`src/rtl/kitchen_timer_ctrl_pkg.sv`:
```
// Shared definitions for the MM:SS kitchen timer: FSM state codes and BCD digit limits.
// A helper tells whether a two-digit BCD field reads 00.
package kitchen_timer_ctrl_pkg;

    typedef enum logic [1:0] {
        ST_IDLE  = 2'd0,
        ST_RUN   = 2'd1,
        ST_PAUSE = 2'd2,
        ST_ALARM = 2'd3
    } state_e;

    localparam logic [3:0] DEC_TENS_MAX = 4'd5;
    localparam logic [3:0] DEC_ONES_MAX = 4'd9;

    function automatic logic bcd_is_zero(input logic [3:0] tens, input logic [3:0] ones);
        return (tens == 4'd0) && (ones == 4'd0);
    endfunction

endpackage

```
`src/rtl/kitchen_timer_ctrl_bcd60_updown.sv`:
```
// Two-digit BCD field (00..59) with wrapping increment and decrement.
// borrow_out is combinational so the next field can decrement on the same edge.
module kitchen_timer_ctrl_bcd60_updown
    import kitchen_timer_ctrl_pkg::*;
(
    input  logic       clk,
    input  logic       reset_p,
    input  logic       inc,
    input  logic       dec,
    input  logic       clr,
    output logic [3:0] tens,
    output logic [3:0] ones,
    output logic       borrow_out
);

    logic [3:0] tens_q, tens_d;
    logic [3:0] ones_q, ones_d;

    always_comb begin
        tens_d     = tens_q;
        ones_d     = ones_q;
        borrow_out = 1'b0;
        if (clr) begin
            tens_d = 4'd0;
            ones_d = 4'd0;
        end else if (inc) begin
            if (ones_q == DEC_ONES_MAX) begin
                ones_d = 4'd0;
                tens_d = (tens_q == DEC_TENS_MAX) ? 4'd0 : tens_q + 4'd1;
            end else begin
                ones_d = ones_q + 4'd1;
            end
        end else if (dec) begin
            if (ones_q == 4'd0) begin
                ones_d = DEC_ONES_MAX;
                if (tens_q == 4'd0) begin
                    tens_d     = DEC_TENS_MAX;
                    borrow_out = 1'b1;
                end else begin
                    tens_d = tens_q - 4'd1;
                end
            end else begin
                ones_d = ones_q - 4'd1;
            end
        end
    end

    always_ff @(posedge clk or posedge reset_p) begin
        if (reset_p) begin
            tens_q <= 4'd0;
            ones_q <= 4'd0;
        end else begin
            tens_q <= tens_d;
            ones_q <= ones_d;
        end
    end

    assign tens = tens_q;
    assign ones = ones_q;

endmodule

```
`src/rtl/kitchen_timer_ctrl.sv`:
```
// MM:SS countdown timer: set/start/pause/clear control, 1 Hz decrement, timed alarm.
// Drives four registered BCD digits for the display scanner.
module kitchen_timer_ctrl
    import kitchen_timer_ctrl_pkg::*;
#(
    parameter int unsigned ALARM_SEC = 5
) (
    input  logic       clk,
    input  logic       reset_p,
    input  logic       tick_sec,
    input  logic       btn_start,
    input  logic       btn_clear,
    input  logic       btn_inc_m,
    input  logic       btn_inc_s,
    output logic [3:0] min10,
    output logic [3:0] min1,
    output logic [3:0] sec10,
    output logic [3:0] sec1,
    output logic       running,
    output logic       alarm,
    output logic [1:0] state
);

    localparam int CW = $clog2(ALARM_SEC + 1);

    state_e          state_q, state_d;
    logic [CW-1:0]   acnt_q, acnt_d;
    logic            running_q, running_d;
    logic            alarm_q, alarm_d;

    logic            fld_clr, sec_inc, min_inc, sec_dec, sec_borrow;
    logic            time_zero, time_one;

    kitchen_timer_ctrl_bcd60_updown u_sec (
        .clk        (clk),
        .reset_p    (reset_p),
        .inc        (sec_inc),
        .dec        (sec_dec),
        .clr        (fld_clr),
        .tens       (sec10),
        .ones       (sec1),
        .borrow_out (sec_borrow)
    );

    // Minutes only step down when the seconds field wraps 00 -> 59 on this edge.
    kitchen_timer_ctrl_bcd60_updown u_min (
        .clk        (clk),
        .reset_p    (reset_p),
        .inc        (min_inc),
        .dec        (sec_borrow),
        .clr        (fld_clr),
        .tens       (min10),
        .ones       (min1),
        .borrow_out ()
    );

    assign time_zero = bcd_is_zero(min10, min1) && bcd_is_zero(sec10, sec1);
    assign time_one  = bcd_is_zero(min10, min1) && (sec10 == 4'd0) && (sec1 == 4'd1);

    always_comb begin
        state_d = state_q;
        acnt_d  = acnt_q;
        fld_clr = 1'b0;
        sec_inc = 1'b0;
        min_inc = 1'b0;
        sec_dec = 1'b0;
        unique case (state_q)
            ST_IDLE: begin
                if (btn_clear) begin
                    fld_clr = 1'b1;
                end else if (btn_start) begin
                    if (!time_zero) state_d = ST_RUN;
                end else begin
                    sec_inc = btn_inc_s;
                    min_inc = btn_inc_m;
                end
            end
            ST_RUN: begin
                if (btn_clear) begin
                    fld_clr = 1'b1;
                    state_d = ST_IDLE;
                end else if (btn_start) begin
                    state_d = ST_PAUSE;
                end else if (tick_sec) begin
                    sec_dec = 1'b1;
                    if (time_one) state_d = ST_ALARM;
                end
            end
            ST_PAUSE: begin
                if (btn_clear) begin
                    fld_clr = 1'b1;
                    state_d = ST_IDLE;
                end else if (btn_start) begin
                    state_d = ST_RUN;
                end
            end
            ST_ALARM: begin
                if (btn_clear || btn_start) begin
                    fld_clr = btn_clear;
                    acnt_d  = '0;
                    state_d = ST_IDLE;
                end else if (tick_sec) begin
                    if (acnt_q == CW'(ALARM_SEC - 1)) begin
                        acnt_d  = '0;
                        state_d = ST_IDLE;
                    end else begin
                        acnt_d = acnt_q + CW'(1);
                    end
                end
            end
            default: state_d = ST_IDLE;
        endcase
        running_d = (state_d == ST_RUN);
        alarm_d   = (state_d == ST_ALARM);
    end

    always_ff @(posedge clk or posedge reset_p) begin
        if (reset_p) begin
            state_q   <= ST_IDLE;
            acnt_q    <= '0;
            running_q <= 1'b0;
            alarm_q   <= 1'b0;
        end else begin
            state_q   <= state_d;
            acnt_q    <= acnt_d;
            running_q <= running_d;
            alarm_q   <= alarm_d;
        end
    end

    assign running = running_q;
    assign alarm   = alarm_q;
    assign state   = state_q;

endmodule

```
`config.mk`:
```
export PLATFORM = asap7
export DESIGN_NAME = kitchen_timer_ctrl
export DESIGN_NICKNAME = d
export VERILOG_FILES = /design/src/rtl/kitchen_timer_ctrl_pkg.sv /design/src/rtl/kitchen_timer_ctrl_bcd60_updown.sv /design/src/rtl/kitchen_timer_ctrl.sv
export SDC_FILE = /design/constraint.sdc
export NUM_CORES = 1
export LEC_CHECK = 0
export BUFFER_PORTS_ARGS = -buffer_cell BUFx4_ASAP7_75t_R
export CORE_MARGIN = 3
export CORE_UTILIZATION = 57
export CORNER = TC
export CTS_BUF_LIST = BUFx2_ASAP7_75t_R
export DETAILED_ROUTE_END_ITERATION = 10
export GPL_TIMING_DRIVEN = 0
export PLACE_DENSITY = 0.83
export SETUP_SLACK_MARGIN = 10.0
export SYNTH_ARGS = -nofsm -noshare
export SYNTH_HDL_FRONTEND = slang
export SYNTH_SLANG_ARGS = --single-unit
```
`constraint.sdc`:
```
# times in ps, capacitances in fF
create_clock -name clk -period 320 [get_ports clk]
set_clock_uncertainty 5 [all_clocks]
set_input_delay 48 -clock clk [delete_from_list [all_inputs] [get_ports clk]]
set_output_delay 48 -clock clk [all_outputs]
set_load 2 [all_outputs]
```
==> results of run 1 <==
-- placed cells by master (no fill, tap or decap), types with 5 or more instances in the layout --
cell type / Yosys / layout
INVx1: 30 / 30
BUFx4: 0 / 26
DFFASRHQNx1: 23 / 23
TIEHIx1: 1 / 23
AO21x1: 22 / 22
OR3x1: 14 / 14
AND2x2: 13 / 13
NOR2x1: 12 / 12
AND4x1: 12 / 12
AND3x1: 11 / 11
BUFx2: 4 / 7
OA211x2: 7 / 7
NAND2x1: 7 / 7
AO32x1: 6 / 6
OAI22x1: 5 / 5
-- path summary, 6_finish.rpt --
check / startpoint / end / slack (ps) / depth (start not counted)
worst min-delay path: tick_sec / acnt_q[2] / 31 / 3
min in group asynchronous: reset_p / u_sec.ones[3] / 42 / 2
worst max-delay path: state[1] / u_min.ones[0] / 34 / 7
max in group asynchronous: reset_p / acnt_q[0] / 232 / 2
worst min register to register: u_sec.tens[0] / u_sec.tens[0] / 65 / 2
worst max register to register: state[1] / u_min.ones[0] / 34 / 7
-- state kept, by name, indices dropped and copies added, names as in the netlist --
name        count
running         1
state           2
acnt_q          3
u_sec.ones      4
u_min.tens      4
u_min.ones      4
u_sec.tens      4
alarm           1
-- logic make-up after synthesis --
family | count (synthesis) | share of synthesized area [%]
AND/OR/NAND/NOR | 86 | 28.5
flip-flops | 23 | 29.8
AO/OA/AOI/OAI | 69 | 28.8
XOR/XNOR | 4 | 2.19
buffers and inverters | 48 | 10.5
other | 1 | 0.150
-- area by class of cell --
type                            instances  area (µm²)  area share, %
Sequential cell                        23        8.72           25.2
Multi-Input combinational cell        159        17.4           50.3
Timing Repair Buffer                   26        2.65           7.67
Clock buffer                            3       0.219          0.632
Tie cell                               23        1.01           2.91
Clock inverter                          1      0.0583          0.169
Tap cell                               50        1.46           4.22
Inverter                               33        1.49           4.30
Buffer                                 15        1.57           4.55
-- through the flow --
step | hold WS [ps] | utilization, % | cell area [µm²] | power (W) | instances
4_1_cts | 28.6 | 71.9 | 34.6 | 0.000372 | 333
3_3_place_gp | 67.6 | 71.3 | 34.3 | 0.000335 | 329
6_report | 30.6 | 71.9 | 34.6 | 0.000371 | 333
3_5_place_dp | 67.5 | 71.3 | 34.3 | 0.000336 | 329
5_1_grt | 29.2 | 71.9 | 34.6 | 0.000386 | 333
2_1_floorplan | 59.2 | - | 30.2 | 0.000285 | 253
-- per-layer routing --
metal / vias to the layer above / share of wire, % / wire, µm
M1: 923 / - / -
M4: 25 / 11 / 69
M6: 0 / 0 / 0
M7: - / 0 / 0
M5: 2 / 2.7 / 17
M2: 1289 / 37 / 230
M3: 165 / 50 / 312
-- tightest hold or removal path: stages --
cell and delay, ps:
BUFx4 24, OAI21x1 12, AO32x1 21
-- power by group through the flow --
| stage | registers [W] | clock network (W) | logic [W] |
|---|---|---|---|
| floorplan | 0.000102 | 0 | 0.000184 |
| global placement | 0.000104 | 0 | 0.000231 |
| detailed placement | 0.000104 | 0 | 0.000232 |
| CTS | 0.000102 | 0.0000376 | 0.000232 |
| global route | 0.000103 | 0.0000401 | 0.000243 |
| finish | 0.000102 | 0.0000366 | 0.000232 |
==> metrics.md, run 1 <==
| Metric | Value |
|---|---|
| Sink Count | 23 |
| M3 usage | 8.50% |
| Crit path max-delay family | simple AND/OR/NAND/NOR gates |
| Req. time, crit path | 349 ps |
| Main area contributors after synthesis | DFFASRHQNx1 30%, AO21x1 6.6%, INVx1 4.5%, AND4x1 4.2%, OR3x1 4.2% |
| Die H | 13.2 µm |
| Final min period | 286 ps |
| Max-slew violation count | 0 |
| Largest net degree at the start of global routing | 24 |
| CP startpoint kind | register |
| Slowest cell delay on critical path | 66 ps |
| Register area share after synthesis | 29.8% |
| GR peak layer | M2 |
| GPL Wtd Cong | 0.542 |
| CTS Buf Count | 3 |
| Max-Cap Viols | 0 |
| Clk Latency, worst-skew pair | 49 ps |
| Vias per cell | 7.22 |
| Static Leak | 26.4 nW |
| Setup violators final | 0 |
| ANT nets after route | 0 |
| Post-CTS setup buffers | 0 |
| Initial Util | 60.8% |
| Drt initial violations | 77 |
| Status | finished, final reports clean |
| WL final | 629 µm |
| Port Buffers | 26 |
| Yosys reg bits | 23 |
| Most frequent CP cell | AND2x2 |
| Resized cells post-CTS | 0 |
| TritonRoute pass-1 iters | 4 |
| Critical path class | register to register |
| Mapped Cells | 231 |
| Min-delay worst type | primary input to register |
| Setup TNS | 0 ps |
| Area Overhead vs Synth | 18.3% |
| I/O pin total | 27 |
| Slowest CP cell | DFFASRHQNx1 |
| Antenna cells | 0 |
| Critical-path cell list | BUFx6f -> AND2x2 -> AND3x1 -> BUFx3 -> AO211x2 -> AND2x2 -> AO21x1 |
| VDD IR max | 2030 µV |
| Drt drc | 0 |
| Mean routed wirelength per cell | 1.89 µm |
| Combinational fraction of design power | 62.6% |
| Async set or reset register ratio after synthesis | 100% |
| First-pass GRT wire length | 995 µm |
| Seq pwr share | 27.5% |
| Dominant cell type by area after synthesis | DFFASRHQNx1 |
| Critical path buffers and inverters | 2 |
| Switch Pwr | 0.000162 W |
| Pre-CTS setup slack | 31.5 ps |
| Hold Fails Final Rpt | 0 |
| Core area | 48.1 µm² |
| CTS tree | done |
| Yosys warning count | 1 |
| Post-synth top cells | 30 x INVx1, 23 x DFFASRHQNx1, 22 x AO21x1, 14 x OR3x1, 13 x AND2x2 |
| Share of layout cells above drive strength 1 | 32.9% |
| Die W | 13.2 µm |
| Mean Syn Cell Area | 0.127 µm² |
| Root Buffer | BUFx2 |
| Rows | 25 |
| Gr usage total | 4.24% |
| Critical Path Sink Type | register |
| Switch share | 43.8% |
| Rel. slew slack | 39.7% |
| Clock slew at reported path FFs | 40 ps |
| Synthesized area | 29.2 µm² |
| Routed vias | 2404 |
| Die area | 173 µm² |
| Htree depth | 1 |
| Nets@finish | 291 |
| M4 Usage GRT | 1.06% |
| Internal Power | 0.000209 W |
| Cell Pwr Density | 10700 nW/µm² |
| CTS Hold Bufs | 0 |
| Post-DP HPWL | 489 µm |
| Overflow after GRT | 0 |
| Final WS setup | 33.8 ps |
| Fillers | 265 |
| Top FF cell, synth | DFFASRHQNx1 |
| Fmax achieved | 3490 MHz |
| RSZ-0062 raised after global routing | no |
| Crit path arrival time | 315 ps |
| Clk pwr share | 9.9% |
| Vias in the first global route | 2079 |
| Top cell type's share of synthesized area | 29.8% |
| Slew at the pin with the worst max-slew slack | 193 ps |
| Synth cell types | 41 |
| Most common cell in the netlist | INVx1 |
| Clock Path Buffers | 2 |
| M2 usage | 9.84% |
| CP max FO | 8 |
| Period utilization | 89.4% |
Power figures use the tool's default switching activity.
==> run 2, diff against run 1 <==
- MAX_ROUTING_LAYER: default -> M5
==> metrics.md, run 2 (synthesized netlist as in run 1, its figures left out) <==
| Metric | Value |
|---|---|
| Hold Slack | 30.1 ps (-0.478 ps) |
| Seq pwr share | 27.5% (about the same) |
| Slowest CP cell | DFFASRHQNx1 |
| I/O pin total | 27 (unchanged) |
| Rel. slew slack | 40.0% (+0.36 points) |
| CTS Hold Bufs | 0 (unchanged) |
| Clock Path Buffers | 2 (unchanged) |
| WL final | 627 µm (-0.32%) |
| Nets@finish | 291 (unchanged) |
| Hold Fails Final Rpt | 0 (unchanged) |
| ANT nets after route | 0 (unchanged) |
| Largest net degree at the start of global routing | 24 (unchanged) |
| Rows | 25 (unchanged) |
| Vias in the first global route | 2074 (-0.24%) |
| Layout Utilization | 71.9% (unchanged) |
| Sink Count | 23 (unchanged) |
| Status | finished, final reports clean |
| Resized cells post-CTS | 0 (unchanged) |
| Clk Latency, worst-skew pair | 49 ps (about the same) |
| Htree depth | 1 (unchanged) |
| Most frequent CP cell | AND2x2 |
| Max-slew violation count | 0 (unchanged) |
| Slowest cell delay on critical path | 66 ps (about the same) |
| Root Buffer | BUFx2 |
| Core area | 48.1 µm² (unchanged) |
| Overflow after GRT | 0 (unchanged) |
| CP max FO | 8 (unchanged) |
| Final Instance Area | 34.6 µm² (unchanged) |
| Setup violators final | 0 (unchanged) |
| Vias per cell | 7.12 (-1.4%) |
| Placed Area | 34.3 µm² (unchanged) |
| Gr usage total | 5.52% (+1.3 points) |
| Clock slew at reported path FFs | 41 ps (about the same) |
| Die area | 173 µm² (unchanged) |
| Min-delay worst type | primary input to register |
| TritonRoute pass-1 iters | 3 (-1) |
| Antenna cells | 0 (unchanged) |
| Hold path depth | 3 (unchanged) |
| Post-DP HPWL | 489 µm (unchanged) |
| Switch Pwr | 0.000162 W (about the same) |
| Critical-path cell list | BUFx6f -> AND2x2 -> AND3x1 -> BUFx3 -> AO211x2 -> AND2x2 -> AO21x1 |
| Period utilization | 89.4% (about the same) |
| Crit path from | state[1] |
| Critical Path Sink Type | register |
| Commonest cells after routing, fill and taps aside | 30 x INVx1, 26 x BUFx4, 23 x DFFASRHQNx1, 23 x TIEHIx1, 22 x AO21x1 |
| Die W | 13.2 µm (unchanged) |
| CTS tree | done |
| Cell Pwr Density | 10700 nW/µm² (about the same) |
| Static Leak | 26.4 nW (unchanged) |
| Max-Cap Viols | 0 (unchanged) |
| First-pass GRT wire length | 998 µm (+0.30%) |
| Req. time, crit path | 348 ps (about the same) |
| Setup TNS | 0 ps (unchanged) |
| Clk pwr share | 9.9% (about the same) |
| Post-CTS setup buffers | 0 (unchanged) |
| Share of layout cells above drive strength 1 | 32.9% (unchanged) |
| Critical path class | register to register |
| Switch share | 43.8% (about the same) |
| Most common cell after layout, fill and taps aside | INVx1 |
| Start point of the worst min-delay path | tick_sec |
| Drt drc | 0 (unchanged) |
| GPL Wtd Cong | 0.575 (+6.1%) |
| Slew at the pin with the worst max-slew slack | 192 ps (-1.15 ps) |
| CTS Buf Count | 3 (unchanged) |
| Mean routed wirelength per cell | 1.88 µm (-0.32%) |
| Area Overhead vs Synth | 18.3% (unchanged) |
| VDD IR max | 2040 µV (+0.50%) |
| Worst r2r src | state[1] |
| Internal Power | 0.000209 W (about the same) |
| Combinational fraction of design power | 62.6% (about the same) |
| Port Buffers | 26 (unchanged) |
| Fmax achieved | 3490 MHz (about the same) |
| Routed vias | 2370 (-1.4%) |
| Crit path arrival time | 314 ps (about the same) |
| CP startpoint kind | register |
| Die H | 13.2 µm (unchanged) |
| Drt initial violations | 74 (-3.9%) |
| Final min period | 286 ps (-0.0350 ps) |
| RSZ-0062 raised after global routing | no |
| Worst Reg-to-Reg Cells | 7 (unchanged) |
| Initial Util | 60.8% (unchanged) |
==> run 2: cell counts in the layout (fill, tap and decap cells not counted) <==
No cell type changed its count.
==> run 2: layer usage <==
metal	wire (µm)	global-route usage, %	share of wire [%]	vias up
M2	242	9.90	39	1278
M7	0	-	0	-
M3	308	8.49	49	143
M4	58	1.03	9.3	26
M6	0	-	0	0
M5	18	0.937	2.9	0
M1	-	-	-	923
==> run 2: layout make-up <==
| type | instances | area (µm²) |
|---|---|---|
| Tap cell | 50 | 1.46 |
| Tie cell | 23 | 1.01 |
| Sequential cell | 23 | 8.72 |
| Buffer | 15 | 1.57 |
| Inverter | 33 | 1.49 |
| Fill cell | 265 | 13.5 |
| Multi-Input combinational cell | 159 | 17.4 |
| Timing Repair Buffer | 26 | 2.65 |
| Clock inverter | 1 | 0.0583 |
| Clock buffer | 3 | 0.219 |
==> run 2: path summary, 6_finish.rpt <==
kind,to,slack (ps)
worst max-delay path,u_min.ones[3],34
worst min-delay path,acnt_q[2],30
worst max register to register,u_min.ones[3],34
worst min register to register,u_sec.tens[0],65
max in group asynchronous,acnt_q[0],233
min in group asynchronous,u_sec.ones[1],42
==> run 2: critical path, delay by kind of cell (launching register included) <==
family / cells / cell delay (ps)
buf+inv: 2 / 49
flops: 1 / 66
compound gates: 2 / 59
simple gates: 3 / 88
==> run 2: metrics by stage <==
step / std cells / setup WS (ps) / power [W]
final: 333 / 33.9 / 0.000371
after global routing: 333 / 25.4 / 0.000386
after CTS: 333 / 36.0 / 0.000372
after detailed placement: 329 / 31.5 / 0.000336
after global placement: 329 / 33.2 / 0.000335
after floorplan: 253 / 54.5 / 0.000285
==> run 2: power groups by stage <==
stage,combinational [W],sequential [W],clock (W)
after detailed placement,0.000232,0.000104,0
after global routing,0.000243,0.000103,0.0000401
after global placement,0.000231,0.000104,0
after floorplan,0.000184,0.000102,0
final,0.000232,0.000102,0.0000369
after CTS,0.000232,0.000102,0.0000376
==> run 3, diff against run 2 <==
- BUFFER_PORTS_ARGS: -buffer_cell BUFx4_ASAP7_75t_R -> default
- CELL_PAD_IN_SITES_DETAIL_PLACEMENT: default -> 1
- CELL_PAD_IN_SITES_GLOBAL_PLACEMENT: default -> 2
- CORE_UTILIZATION: 57 -> 42
- DONT_BUFFER_PORTS: default -> 1
- PLACE_DENSITY: 0.83 -> 0.86
==> metrics.md, run 3 (synthesized netlist as in run 1, its figures left out) <==
| Metric | Value |
|---|---|
| Fmax achieved | 3470 MHz (-0.66%) |
| GPL Wtd Cong | 0.615 (+7.0%) |
| Commonest cells after routing, fill and taps aside | 30 x INVx1, 23 x DFFASRHQNx1, 23 x TIEHIx1 |
| Min-delay worst type | primary input to register |
| Setup violators final | 0 (unchanged) |
| Htree depth | 1 (unchanged) |
| Hold Fails Final Rpt | 0 (unchanged) |
| RSZ-0062 raised after global routing | no |
| Dpl cells | 313 (-4.9%) |
| VDD IR max | 2040 µV (about the same) |
| Critical Path Sink Type | register |
| Antenna cells | 0 (unchanged) |
| Die H | 14.3 µm (+9.0%) |
| Sink Count | 23 (unchanged) |
| Share of layout cells above drive strength 1 | 26.6% (-6.2 points) |
| Clk Latency, worst-skew pair | 50 ps (about the same) |
| Clock Path Buffers | 2 (unchanged) |
| Start point of the worst min-delay path | btn_start |
| Vias in the first global route | 2186 (+5.4%) |
| CTS tree | done |
| Setup TNS | 0 ps (unchanged) |
| TritonRoute pass-1 iters | 4 (+1) |
| Vias per cell | 7.32 (+2.9%) |
| Period utilization | 90.0% (+0.59 points) |
| Layout Utilization | 48.1% (-24 points) |
| Most frequent CP cell | AND2x2 |
| Largest net degree at the start of global routing | 24 (unchanged) |
| Hold path depth | 2 (-1) |
| Reg2reg setup slack | 32 ps (-2 ps) |
| Crit path arrival time | 319 ps (+4 ps) |
| Die W | 14.3 µm (+9.0%) |
| Area Overhead vs Synth | 10.7% |
| Hold endpoint | acnt_q[2] |
| Critical path class | register to register |
| M3 WL post-DR | 352 µm (+14%) |
| Port Buffers | 0 (-100%) |
| Status | finished, final reports clean |
| ANT nets after route | 0 (unchanged) |
| Req. time, crit path | 351 ps (+2 ps) |
| RR Endpoint | u_min.ones[0] |
| Uppermost routed layer | M5 |
| Final WS setup | 32.0 ps (-1.90 ps) |
| Max-Cap Viols | 0 (unchanged) |
| WL final | 718 µm (+15%) |
| Slew at the pin with the worst max-slew slack | 199 ps (+6.97 ps) |
| CP startpoint kind | register |
| Clock slew at reported path FFs | 41 ps (about the same) |
| Initial Util | 43.4% (-17 points) |
| Nets@finish | 267 (-8.2%) |
| Gr usage total | 5.52% (about the same) |
| Drt drc | 0 (unchanged) |
| Static Leak | 22.5 nW (-15%) |
| Core area | 67.4 µm² (+40%) |
| M4 WL | 61 µm (+5.2%) |
| Non-filler cells, final | 319 (-4.2%) |
| Post-DP HPWL | 550 µm (+13%) |
| Mean routed wirelength per cell | 2.25 µm (+20%) |
| CTS Buf Count | 3 (unchanged) |
| Final min period | 288 ps (+1.90 ps) |
| Cell Pwr Density | 10700 nW/µm² (-0.52%) |
| Slowest CP cell | DFFASRHQNx1 |
| Root Buffer | BUFx2 |
| Worst r2r src | state[1] |
| Drt initial violations | 48 (-35%) |
| CP max FO | 8 (unchanged) |
| Resized cells post-CTS | 0 (unchanged) |
| I/O pin total | 27 (unchanged) |
| Rows | 30 (+20%) |
| Die area | 206 µm² (+19%) |
| Critical-path cell list | BUFx6f -> AND2x2 -> AND3x1 -> BUFx3 -> AO211x2 -> AND2x2 -> AO21x1 |
| M2 WL | 270 µm (+12%) |
| Routed vias | 2336 (-1.4%) |
| Most common cell after layout, fill and taps aside | INVx1 |
| First-pass GRT wire length | 1160 µm (+16%) |
| Overflow after GRT | 0 (unchanged) |
| Worst Reg-to-Reg Cells | 7 (unchanged) |
| Max-slew violation count | 0 (unchanged) |
| Rel. slew slack | 37.9% (-2.2 points) |
| Slowest cell delay on critical path | 67 ps (+2 ps) |
| Pre-CTS setup slack | 39.4 ps (+7.90 ps) |
==> run 3: cell count changes in the layout (fill, tap and decap cells not counted) <==
cell   delta
BUFx4    -26
BUFx2     +2
==> run 3: cell type report <==
class | instances | area, µm²
Fill cell | 465 | 35.0
Multi-Input combinational cell | 159 | 17.4
Sequential cell | 23 | 8.72
Tap cell | 60 | 1.75
Buffer | 15 | 1.57
Inverter | 33 | 1.49
Tie cell | 23 | 1.01
Clock buffer | 3 | 0.219
Timing Repair Buffer | 2 | 0.146
Clock inverter | 1 | 0.0583
==> run 3: stage by stage <==
stage          hold slack, ps  power (W)  instance area (µm²)
2_1_floorplan            59.2   0.000285                 30.2
3_3_place_gp             64.3   0.000308                 31.9
3_5_place_dp             63.7   0.000310                 31.9
4_1_cts                 0.670   0.000348                 32.3
5_1_grt                  11.8   0.000364                 32.4
6_report                 14.1   0.000345                 32.4
==> run 3: routing by layer <==
layer / GRT usage [%] / vias to the layer above
M1: - / 875
M2: 9.24 / 1315
M3: 8.49 / 122
M4: 1.34 / 24
M5: 1.47 / 0
M6: - / 0
M7: - / -
==> run 3: power breakdown <==
part	leakage (nW)	internal, W	switching (W)
combinational	18.7	0.0000890	0.000116
clock	0.256	0.0000106	0.0000275
sequential	3.56	0.0000854	0.0000168
total	22.5	0.000185	0.000160
==> run 3: critical path: cells and delay by family, from the launching register on <==
kind	cells	cell delay [ps]
compound gates	2	59
simple gates	3	89
flops	1	67
buf+inv	2	50
==> run 3: worst max path at each step <==
stage | cells after the start | slack, ps | to | from
6_report | 7 | 32 | u_min.ones[0] | state[1]
5_1_grt | 7 | 22 | u_min.ones[0] | state[0]
4_1_cts | 7 | 33 | u_min.ones[0] | state[1]
3_5_place_dp | 5 | 39 | u_sec.tens[0] | u_sec.ones[2]
3_3_place_gp | 5 | 40 | u_sec.tens[0] | u_sec.ones[2]
2_1_floorplan | 6 | 55 | u_min.tens[1] | u_sec.ones[1]
==> run 3: timing repair <==
item,4_1_cts,5_1_grt
setup buffers,0,0
setup endpoints to repair,0,0
hold buffers,1,1
hold endpoints to repair,1,1
